**config.mk**
```make
export PLATFORM = asap7
export DESIGN_NAME = sfx_sched
export DESIGN_NICKNAME = d
export VERILOG_FILES = /design/src/rtl/sfx_pkg.sv /design/src/rtl/sfx_sched_tone_gen.sv /design/src/rtl/sfx_sched.sv
export SDC_FILE = /design/constraint.sdc
export NUM_CORES = 1
export LEC_CHECK = 0
export ABC_AREA = 0
export BUFFER_PORTS_ARGS = -buffer_cell BUFx2_ASAP7_75t_R
export CORE_MARGIN = 1.5
export CORE_UTILIZATION = 39
export CORNER = WC
export DETAILED_ROUTE_END_ITERATION = 16
export PLACE_DENSITY = 0.66
export SYNTH_ARGS = -nofsm -noshare
export SYNTH_HDL_FRONTEND = slang
export SYNTH_SLANG_ARGS = --single-unit
```
**constraint.sdc**
```tcl
# times in ps, capacitances in fF
create_clock -name clk_100mhz -period 1680 [get_ports clk_100mhz]
set_clock_uncertainty 15 [all_clocks]
set_input_delay 168 -clock clk_100mhz [delete_from_list [all_inputs] [get_ports clk_100mhz]]
set_output_delay 168 -clock clk_100mhz [all_outputs]
set_load 5 [all_outputs]
```
**src/rtl/sfx_pkg.sv**
```systemverilog
// -----------------------------------------------------------------------------
// sfx_pkg
// Shared definitions for the sound-effect scheduler:
//   - scheduler state encoding (IDLE / LOAD / PLAY)
//   - effect index constants (move, shoot, hit, game-over)
//   - width constants for half-period, duration and effect id
//   - lookup functions returning the tone half-period (clocks) and the
//     effect duration (ms) for a 2-bit effect id
// -----------------------------------------------------------------------------
package sfx_pkg;

    localparam int unsigned HALF_W  = 18;  // tone half-period width (clocks)
    localparam int unsigned DUR_W   = 10;  // effect duration width (ms)
    localparam int unsigned ID_W    = 2;   // effect index width
    localparam int unsigned NUM_SFX = 4;   // number of effects / pending bits

    localparam logic [ID_W-1:0] SFX_MOVE  = 2'd0;
    localparam logic [ID_W-1:0] SFX_SHOOT = 2'd1;
    localparam logic [ID_W-1:0] SFX_HIT   = 2'd2;
    localparam logic [ID_W-1:0] SFX_OVER  = 2'd3;

    typedef enum logic [1:0] {
        IDLE = 2'd0,
        LOAD = 2'd1,
        PLAY = 2'd2
    } state_e;

    // Unscaled tone half-period in system clocks for each effect.
    function automatic logic [HALF_W-1:0] sfx_half(input logic [ID_W-1:0] id);
        logic [HALF_W-1:0] half;
        case (id)
            SFX_MOVE:  half = 18'd50000;
            SFX_SHOOT: half = 18'd25000;
            SFX_HIT:   half = 18'd100000;
            SFX_OVER:  half = 18'd200000;
            default:   half = 18'd50000;
        endcase
        return half;
    endfunction

    // Effect duration in milliseconds for each effect.
    function automatic logic [DUR_W-1:0] sfx_dur(input logic [ID_W-1:0] id);
        logic [DUR_W-1:0] dur;
        case (id)
            SFX_MOVE:  dur = 10'd20;
            SFX_SHOOT: dur = 10'd60;
            SFX_HIT:   dur = 10'd150;
            SFX_OVER:  dur = 10'd600;
            default:   dur = 10'd20;
        endcase
        return dur;
    endfunction

endpackage

```
**src/rtl/sfx_sched_tone_gen.sv**
```systemverilog
// -----------------------------------------------------------------------------
// tone_gen
// Reloadable half-period down-counter with a phase toggle. Each half-period
// lasts `half` enabled cycles; a load restarts the tone at phase 0.
//
// Ports:
//   clk    in   system clock
//   rst_n  in   asynchronous active-low reset
//   load   in   restart: counter = half-1, phase = 0
//   en     in   count down; at 0 reload half-1 and toggle phase
//   half   in   half-period in clocks (must be >= 1)
//   phase  out  look-ahead phase: the value the phase register takes at the
//               next clock edge. The caller registers it, so its registered
//               copy lines up with the cycle the phase belongs to.
// -----------------------------------------------------------------------------
module tone_gen
    import sfx_pkg::*;
(
    input  logic              clk,
    input  logic              rst_n,
    input  logic              load,
    input  logic              en,
    input  logic [HALF_W-1:0] half,
    output logic              phase
);

    logic [HALF_W-1:0] cnt_q;
    logic [HALF_W-1:0] cnt_d;
    logic              phase_q;
    logic              phase_d;

    // Next-state logic for the half-period counter and phase.
    always_comb begin
        cnt_d   = cnt_q;
        phase_d = phase_q;
        if (load) begin
            cnt_d   = half - HALF_W'(1);
            phase_d = 1'b0;
        end else if (en) begin
            if (cnt_q == '0) begin
                cnt_d   = half - HALF_W'(1);
                phase_d = ~phase_q;
            end else begin
                cnt_d   = cnt_q - HALF_W'(1);
            end
        end else begin
            cnt_d   = cnt_q;
            phase_d = phase_q;
        end
    end

    // Counter and phase registers.
    always_ff @(posedge clk or negedge rst_n) begin
        if (!rst_n) begin
            cnt_q   <= '0;
            phase_q <= 1'b0;
        end else begin
            cnt_q   <= cnt_d;
            phase_q <= phase_d;
        end
    end

    assign phase = phase_d;

endmodule

```
**src/rtl/sfx_sched.sv**
```systemverilog
// -----------------------------------------------------------------------------
// sfx_sched
// Shares the single board buzzer between game sound effects. One-cycle
// requests set pending bits; the highest pending effect is loaded and played
// as a square wave for its table duration. A higher-priority pending effect
// preempts the one playing (the preempted effect is dropped, no done pulse).
//
// Parameters:
//   TICK_DIV    clocks per millisecond tick (>= 2)
//   TONE_SHIFT  right shift applied to table half-periods (min result 1)
//
// Ports:
//   clk_100mhz  in   system clock
//   RSTN        in   asynchronous active-low reset
//   sfx_req     in   [3:0] request pulses: 0 move, 1 shoot, 2 hit, 3 game-over
//   mute        in   forces Buzzer to 1 while sequencing continues
//   Buzzer      out  registered active-low buzzer drive (1 = silent)
//   busy        out  1 while in LOAD or PLAY
//   sfx_cur     out  [1:0] effect loaded/playing, holds last value in IDLE
//   sfx_done    out  one-cycle pulse when an effect completes its duration
// -----------------------------------------------------------------------------
module sfx_sched
    import sfx_pkg::*;
#(
    parameter int unsigned TICK_DIV   = 100000,
    parameter int unsigned TONE_SHIFT = 0
) (
    input  logic               clk_100mhz,
    input  logic               RSTN,
    input  logic [NUM_SFX-1:0] sfx_req,
    input  logic               mute,
    output logic               Buzzer,
    output logic               busy,
    output logic [ID_W-1:0]    sfx_cur,
    output logic               sfx_done
);

    localparam int unsigned       TICK_W    = (TICK_DIV > 1) ? $clog2(TICK_DIV) : 1;
    localparam logic [TICK_W-1:0] TICK_LAST = TICK_W'(TICK_DIV - 1);

    // Table half-period scaled down for simulation, never below one clock.
    function automatic logic [HALF_W-1:0] scaled_half(input logic [ID_W-1:0] id);
        logic [HALF_W-1:0] raw;
        raw = sfx_half(id) >> TONE_SHIFT;
        if (raw == '0) begin
            raw = HALF_W'(1);
        end else begin
            raw = raw;
        end
        return raw;
    endfunction

    state_e             state_q,   state_d;
    logic [NUM_SFX-1:0] pending_q, pending_d;
    logic [ID_W-1:0]    cur_q,     cur_d;
    logic [TICK_W-1:0]  tick_q,    tick_d;
    logic [DUR_W-1:0]   dur_q,     dur_d;
    logic               buzzer_q,  buzzer_d;
    logic               busy_q,    busy_d;
    logic               done_q,    done_d;

    logic [NUM_SFX-1:0] clr_s;
    logic [ID_W-1:0]    hi_idx_s;
    logic               hi_any_s;
    logic               tone_load_s;
    logic               tone_en_s;
    logic               tone_phase_s;
    logic [HALF_W-1:0]  tone_half_s;

    // Priority encoder: highest-index pending effect.
    always_comb begin
        hi_any_s = |pending_q;
        if (pending_q[3]) begin
            hi_idx_s = SFX_OVER;
        end else if (pending_q[2]) begin
            hi_idx_s = SFX_HIT;
        end else if (pending_q[1]) begin
            hi_idx_s = SFX_SHOOT;
        end else begin
            hi_idx_s = SFX_MOVE;
        end
    end

    assign tone_half_s = scaled_half(cur_q);

    tone_gen u_tone_gen (
        .clk   (clk_100mhz),
        .rst_n (RSTN),
        .load  (tone_load_s),
        .en    (tone_en_s),
        .half  (tone_half_s),
        .phase (tone_phase_s)
    );

    // Scheduler next-state, counters, pending update and output precompute.
    always_comb begin
        state_d     = state_q;
        cur_d       = cur_q;
        tick_d      = tick_q;
        dur_d       = dur_q;
        done_d      = 1'b0;
        clr_s       = '0;
        tone_load_s = 1'b0;
        tone_en_s   = 1'b0;

        case (state_q)
            IDLE: begin
                if (hi_any_s) begin
                    state_d = LOAD;
                    cur_d   = hi_idx_s;
                    clr_s   = 4'b0001 << hi_idx_s;
                end else begin
                    state_d = IDLE;
                end
            end
            LOAD: begin
                tone_load_s = 1'b1;
                tick_d      = '0;
                dur_d       = sfx_dur(cur_q);
                state_d     = PLAY;
            end
            PLAY: begin
                tone_en_s = 1'b1;
                if (tick_q == TICK_LAST) begin
                    tick_d = '0;
                    dur_d  = dur_q - DUR_W'(1);
                end else begin
                    tick_d = tick_q + TICK_W'(1);
                end
                // Completion of the full duration takes precedence over a
                // preemption seen in the same cycle: the effect did finish.
                if ((tick_q == TICK_LAST) && (dur_q == DUR_W'(1))) begin
                    state_d = IDLE;
                    done_d  = 1'b1;
                end else if (hi_any_s && (hi_idx_s > cur_q)) begin
                    state_d = LOAD;
                    cur_d   = hi_idx_s;
                    clr_s   = 4'b0001 << hi_idx_s;
                end else begin
                    state_d = PLAY;
                end
            end
            default: begin
                state_d = IDLE;
            end
        endcase

        // A new request beats a clear of the same bit.
        pending_d = (pending_q & ~clr_s) | sfx_req;
        busy_d    = (state_d != IDLE);
        // Buzzer is registered, so use the look-ahead phase of the cycle
        // being entered; the first PLAY cycle therefore drives low.
        if (state_d == PLAY) begin
            buzzer_d = mute | tone_phase_s;
        end else begin
            buzzer_d = 1'b1;
        end
    end

    // Scheduler state, counters and registered outputs.
    always_ff @(posedge clk_100mhz or negedge RSTN) begin
        if (!RSTN) begin
            state_q   <= IDLE;
            pending_q <= '0;
            cur_q     <= '0;
            tick_q    <= '0;
            dur_q     <= '0;
            buzzer_q  <= 1'b1;
            busy_q    <= 1'b0;
            done_q    <= 1'b0;
        end else begin
            state_q   <= state_d;
            pending_q <= pending_d;
            cur_q     <= cur_d;
            tick_q    <= tick_d;
            dur_q     <= dur_d;
            buzzer_q  <= buzzer_d;
            busy_q    <= busy_d;
            done_q    <= done_d;
        end
    end

    assign Buzzer   = buzzer_q;
    assign busy     = busy_q;
    assign sfx_cur  = cur_q;
    assign sfx_done = done_q;

endmodule

```
==> results of run 1 <==
## sequential cells by signal, summed over array words and instances, names as in the netlist
register	flops
busy	1
pending_q	4
state_q	2
tick_q	17
sfx_done	1
sfx_cur	2
u_tone_gen.phase_q	1
dur_q	10
Buzzer	1
u_tone_gen.cnt_q	18
## cells in the final DEF (no fill, tap or decap), types with 13 or more instances in the layout
cell,n
DFFASRHQNx1,57
AO21x1,42
TIEHIx1,57
AND2x2,16
OR3x1,17
AND3x1,26
AOI21x1,13
INVx1,53
OAI21x1,16
BUFx2,14
AND4x1,19
## logic make-up after synthesis
logic type | Yosys count
xor+xnor | 4
simple gates | 130
other cells | 1
flops | 57
buf+inv | 78
compound gates | 117
## cells in the mapped netlist (all sizes together), types with 10 or more instances
cell,n
AND2,16
AND3,26
AND4,19
AO21,44
AOI21,13
BUF,25
DFFASRHQN,57
INV,53
NAND2,10
OA21,12
OAI21,16
OR3,17
OR4,12
## power by group
group	total, mW	internal (mW)	switching [mW]
clock network	0.0262	0.0141	0.0121
logic	0.0727	0.0310	0.0413
registers	0.0516	0.0394	0.0120
total	0.150	0.0845	0.0654
## final cells by class
cell class,instances,area (um2),share of cell area
flip-flops and latches,57,21.61,0.3745
clock buffers,13,1.575,0.02729
tie cells,57,2.493,0.04321
clock inverters,3,0.2479,0.004296
inverters,53,2.318,0.04018
well taps,84,2.449,0.04246
multi-input cells,251,25.97,0.4501
repair buffers,14,1.035,0.01794
## layer usage
layer | GRT usage | part of all wire | vias up | wire [um]
M1 | - | - | 1437 | -
M2 | 0.1447 | 0.40 | 2178 | 404
M3 | 0.1137 | 0.49 | 222 | 491
M4 | 0.01701 | 0.085 | 18 | 85
M5 | 0.01513 | 0.018 | 0 | 18
M6 | 0 | 0 | 0 | 0
M7 | 0 | 0 | - | 0
## metrics by stage
stage	utilization	hold WS, ps	worst slack, ps	cell area [um2]	std cells
after floorplan	-	62.61	1107	54.25	443
after global placement	0.4283	66.08	1048	55.87	516
after detailed placement	0.4283	67.48	1028	55.87	516
after CTS	0.4423	67.32	1024	57.69	532
after global routing	0.4423	69.10	998.1	57.69	532
final	0.4423	66.71	1015	57.69	532
## worst max path at each step
stage | slack [ps] | to | cells after the start | from
after detailed placement | 1028 | u_tone_gen.cnt_q[16] | 6 | state_q[1]
final | 1015 | u_tone_gen.cnt_q[16] | 6 | state_q[1]
after global routing | 998 | u_tone_gen.cnt_q[16] | 6 | state_q[1]
after floorplan | 1107 | tick_q[14] | 6 | tick_q[1]
after CTS | 1024 | u_tone_gen.cnt_q[16] | 6 | state_q[1]
after global placement | 1048 | u_tone_gen.cnt_q[16] | 6 | state_q[1]
## worst max-delay path: stages (launching register included)
cell	delay, ps
DFFASRHQNx1	161
INVx1	116
NAND2x1	90
NAND2x1	41
BUFx2	91
AND3x1	74
AO221x1	39
==> flow_summary.json, run 1 <==
{
  "power_leakage_nw": 534.2,
  "route.detailed.drc": 0,
  "post-route-period-util": 0.3957,
  "cp_data_arrival_time_ps": 711,
  "synth_comb_area_leader": "compound AO/OA/AOI/OAI gates",
  "synthesis.instances": 387,
  "synth_xor_area_frac": 0.01238,
  "max_freq_mhz": 1504,
  "r2r_slack_ps": 1015,
  "yosys.area_share.simple": 0.2373,
  "rr_startpoint": "state_q[1]",
  "firstDrtPassIters": 2,
  "grt_pass1_wl_mm": 1.647,
  "drv_slew": 0,
  "grt_max_degree": 32,
  "power_density_mw_per_mm2": 2607,
  "hold_violations": 0,
  "totalWireLength_mm": 1.000,
  "rsz0062_at_grt": "no",
  "yosysTopAreaCell": "DFFASRHQNx1",
  "max-cap-violations": 0,
  "htree_num_levels": 3,
  "tns_ps": 0,
  "async_flop_share": 1.000,
  "min_path_cells": 1,
  "place.gp.congestion": 0.5110,
  "core_area_um2": 130.4,
  "drt-wirelength-per-cell_um": 1.880,
  "dieHeight_um": 14.53,
  "status": "finished, final reports clean",
  "boundaryPins": 12,
  "cts.path.max_buffers": 2,
  "path_clk_slew_ps": 32,
  "setup_viol_count_final": 0,
  "clock_latency_ps": 90,
  "ctsHoldBuffers": 0,
  "holdCritStartpoint": "pending_q[0]",
  "die_w_um": 14.53,
  "synth_fa_ha_area_frac": 0,
  "crit_fanout": 23,
  "ant_nets": 0,
  "reg2reg_depth": 6,
  "drive_gt1_frac": 0.1853,
  "synth_cell_types": 31,
  "crit_path_end_kind": "flop",
  "avgViaCountPerCell": 7.246,
  "worstPathRequired_ps": 1726,
  "grt_util_all_layers": 0.05949,
  "numClockSinks": 57,
  "synth-compound-area-share": 0.2516,
  "drtIter0Drc": 145,
  "nFillCells": 673,
  "cts_root_buf": "BUFx4",
  "cts_resized": 0,
  "cts_buffers": 9,
  "period_minus_slack_ps": 664.7,
  "power_mw": 0.1504,
  "synth.area.top_cells": "DFFASRHQNx1 (42%), AO21x1 (7.1%), INVx1 (4.5%), AND3x1 (4.4%), AND4x1 (3.7%)",
  "grt_pass1_vias": 3440,
  "min_to": "pending_q[0]",
  "rows": 42,
  "irDropWorstVdd_mv": 0.6393,
  "synthFlopType": "DFFASRHQNx1",
  "yosysTopAreaCellShare": 0.4171,
  "antennaDiodeCount": 0,
  "ys_seq_area_frac": 0.4171,
  "hold_path.class": "reg -> reg",
  "grt-ovfl-total": 0,
  "dpl.hpwl_um": 688.7,
  "critPathKind": "reg -> reg",
  "num_vias": 3855,
  "port_buffers": 11,
  "cts_setup_buffers": 0,
  "r2r_end": "u_tone_gen.cnt_q[16]",
  "syn_to_final_growth_pct": 11.37,
  "yosysWarnings": 1,
  "timing.slew.headroom": 0.3467,
  "worst_pin_slew_ps": 209.1,
  "syn_avg_cell_area_um2": 0.1339,
  "start_kind": "flop",
  "ys_ff_latch": 57,
  "final_nets": 450,
  "cts_tree": "built",
  "dieArea_um2": 211.0,
  "syn_area_um2": 51.80,
  "initial_core_util": 0.3972
}
Power figures use the tool's default switching activity.
==> run 2, diff against run 1 <==
Settings changed: ABC_AREA 0 to 1, PLACE_DENSITY 0.66 to 0.67.
Clock period 1680 ps to 600 ps, I/O delays scaled along.
==> run 2 against run 1 <==
Effect of this change: clock-buffer cell count increased by 3; worst hold slack got worse by 63 ps; critical endpoint unchanged; maximum frequency increased by 25%; routed wire length decreased by 2.8%; register-to-register slack got worse by 950 ps; largest cell class unchanged; largest power group unchanged; final area increased by 9.3%; utilization increased by 1.5 points; setup slack got worse by 950 ps; die area increased by 5.6%; critical path depth increased by 3; clock power increased to 3.1 times the previous value; non-clock buffer count increased by 10.
==> flow_summary.json, run 2 <==
{
  "period_minus_slack_ps": 531.3,
  "cts_tree": "built",
  "startpoint": "u_tone_gen.cnt_q[0]",
  "largest_reg_flops": 18,
  "synth_cell_types": 34,
  "core_area_um2": 137.9,
  "grt_max_degree": 42,
  "top_register": "u_tone_gen.cnt_q",
  "drt-wirelength-per-cell_um": 1.662,
  "synthesis.instances": 418,
  "worst_pin_slew_ps": 193.8,
  "post-route-period-util": 0.8854,
  "synth_most_common_cell": "INVx1",
  "status": "finished, final reports clean",
  "numClockSinks": 57,
  "dpl.hpwl_um": 714.2,
  "dieHeight_um": 14.93,
  "final_cell_mix": "INVx1 (65), DFFASRHQNx1 (57), TIEHIx1 (57), NOR2x1 (39), NAND2x1 (36)",
  "max-cap-violations": 0,
  "port_buffers": 11,
  "layout.cells.non_filler": 585,
  "dp_cells": 563,
  "max_freq_mhz": 1882,
  "synth.area.top_cells": "DFFASRHQNx1 (39%), OAI21x1 (6.3%), NOR2x1 (6.1%), NAND2x1 (5.7%), AO21x1 (5.2%)",
  "totalWireLength_um": 972,
  "power_mw": 0.4889,
  "multi_input_area_um2": 29.42,
  "final_nets": 501,
  "drive_gt1_frac": 0.2064,
  "antennaDiodeCount": 0,
  "path_clk_slew_ps": 30,
  "boundaryPins": 12,
  "clock_latency_ps": 89,
  "yosysWarnings": 1,
  "holdCritStartpoint": "sfx_req[2]",
  "power_density_mw_per_mm2": 7752,
  "synthFlopType": "DFFASRHQNx1",
  "m4_length_um": 65,
  "htree_num_levels": 3,
  "reg_top3": "u_tone_gen.cnt_q x18, tick_q x17, dur_q x10",
  "final_common_cell": "INVx1",
  "timing.slew.headroom": 0.3944,
  "ys_seq_area_frac": 0.3893,
  "num_vias": 3762,
  "ant_nets": 0,
  "start_kind": "flop",
  "syn_avg_cell_area_um2": 0.1328,
  "hold_violations": 0,
  "route.detailed.drc": 0,
  "place.gp.congestion": 0.5098,
  "grt-ovfl-total": 0,
  "grt_util_all_layers": 0.05501,
  "die_w_um": 14.93,
  "hold_ws_ps": 3.713,
  "yosys-top-cells-count": "INVx1 (65), DFFASRHQNx1 (57), NOR2x1 (39)",
  "hold_path.class": "in -> reg",
  "yosysTopAreaCell": "DFFASRHQNx1",
  "setup_viol_count_final": 0,
  "drtIter0Drc": 87,
  "irDropWorstVdd_mv": 2.438,
  "rows": 43,
  "cts_buffers": 9,
  "grt_pass1_wl_mm": 1.627,
  "critPathKind": "reg -> reg",
  "rsz0062_at_grt": "no",
  "cts_root_buf": "BUFx4",
  "firstDrtPassIters": 3,
  "cts.path.max_buffers": 2,
  "drv_slew": 0,
  "syn_to_final_growth_pct": 13.63,
  "avgViaCountPerCell": 6.431,
  "nFillCells": 691,
  "regArea_um2": 21.61,
  "crit_path_end_kind": "flop",
  "dr_wl_m3_um": 497,
  "cts_setup_buffers": 0,
  "tns_ps": 0,
  "crit_fanout": 10,
  "rr_startpoint": "u_tone_gen.cnt_q[0]",
  "initial_core_util": 0.4024,
  "power_leakage_nw": 579.7,
  "drt-m2-wl_um": 392,
  "grt_pass1_vias": 3482,
  "worstPathRequired_ps": 642,
  "dieArea_um2": 222.9,
  "ys_ff_latch": 57,
  "yosysTopAreaCellShare": 0.3893,
  "cp_data_arrival_time_ps": 573,
  "syn_area_um2": 55.51,
  "async_flop_share": 1.000
}
==> run 2: path summary, 6_finish.rpt <==
kind	slack, ps	to	cells after the start
setup / recovery	69	u_tone_gen.cnt_q[16]	9
hold / removal	4	pending_q[2]	4
setup reg to reg	69	u_tone_gen.cnt_q[16]	9
hold reg to reg	76	dur_q[5]	1
max in group asynchronous	400	dur_q[2]	3
min in group asynchronous	9	u_tone_gen.cnt_q[13]	2
==> run 2: cell families (layout without fill, tap and decap cells) <==
logic type	count (synthesis)	in the layout	share of synthesized area
simple gates	160	160	0.2945
compound gates	99	99	0.1952
buf+inv	87	112	0.07985
flops	57	57	0.3893
xor+xnor	14	14	0.04045
other cells	1	57	0.0007880
==> run 2: cell type report <==
class                      instances  area share
multi-input combinational        273      0.4665
tie                               57     0.03953
inverter                          72     0.05155
sequential                        57      0.3426
clock buffer                      16     0.03213
tap                               86     0.03976
timing repair buffer              24     0.02797
==> run 2: power by group <==
group          switching [mW]  internal [mW]  total, mW
clock                  0.0315         0.0485     0.0800
sequential             0.0344          0.117      0.151
combinational           0.158         0.0990      0.258
total                   0.224          0.264      0.489
==> run 2: timing repair <==
| action | 4_1_cts | 5_1_grt |
|---|---|---|
| hold endpoints to repair | 44 | 0 |
| hold buffers | 6 | 0 |
| resized for setup | 0 | 0 |
==> run 2: critical path, stage by stage, from the launching register on <==
cell and delay, ps:
DFFASRHQNx1 119, NAND2x2 45, NOR2x2 35, NAND2x2 33, NOR3x2 39, NAND3x2 29
OAI21x1 61, BUFx2 64, AO21x1 40, AOI21x1 18
==> run 2: through the flow <==
stage | cell area (um2) | utilization | setup WS, ps
6_report | 63.07 | 0.4573 | 68.73
5_1_grt | 63.07 | 0.4573 | 45.25
4_1_cts | 63.07 | 0.4573 | 68.30
3_3_place_gp | 60.61 | 0.4394 | 80.26
2_1_floorplan | 57.96 | - | 124.6
3_5_place_dp | 60.61 | 0.4394 | 71.01
==> run 2: per-layer routing <==
| metal | GRT usage | vias up | part of all wire |
|---|---|---|---|
| M1 | - | 1443 | - |
| M2 | 0.1265 | 2155 | 0.40 |
| M3 | 0.1111 | 145 | 0.51 |
| M4 | 0.01468 | 19 | 0.067 |
| M5 | 0.01503 | 0 | 0.016 |
| M6 | 0 | 0 | 0 |
| M7 | 0 | - | 0 |
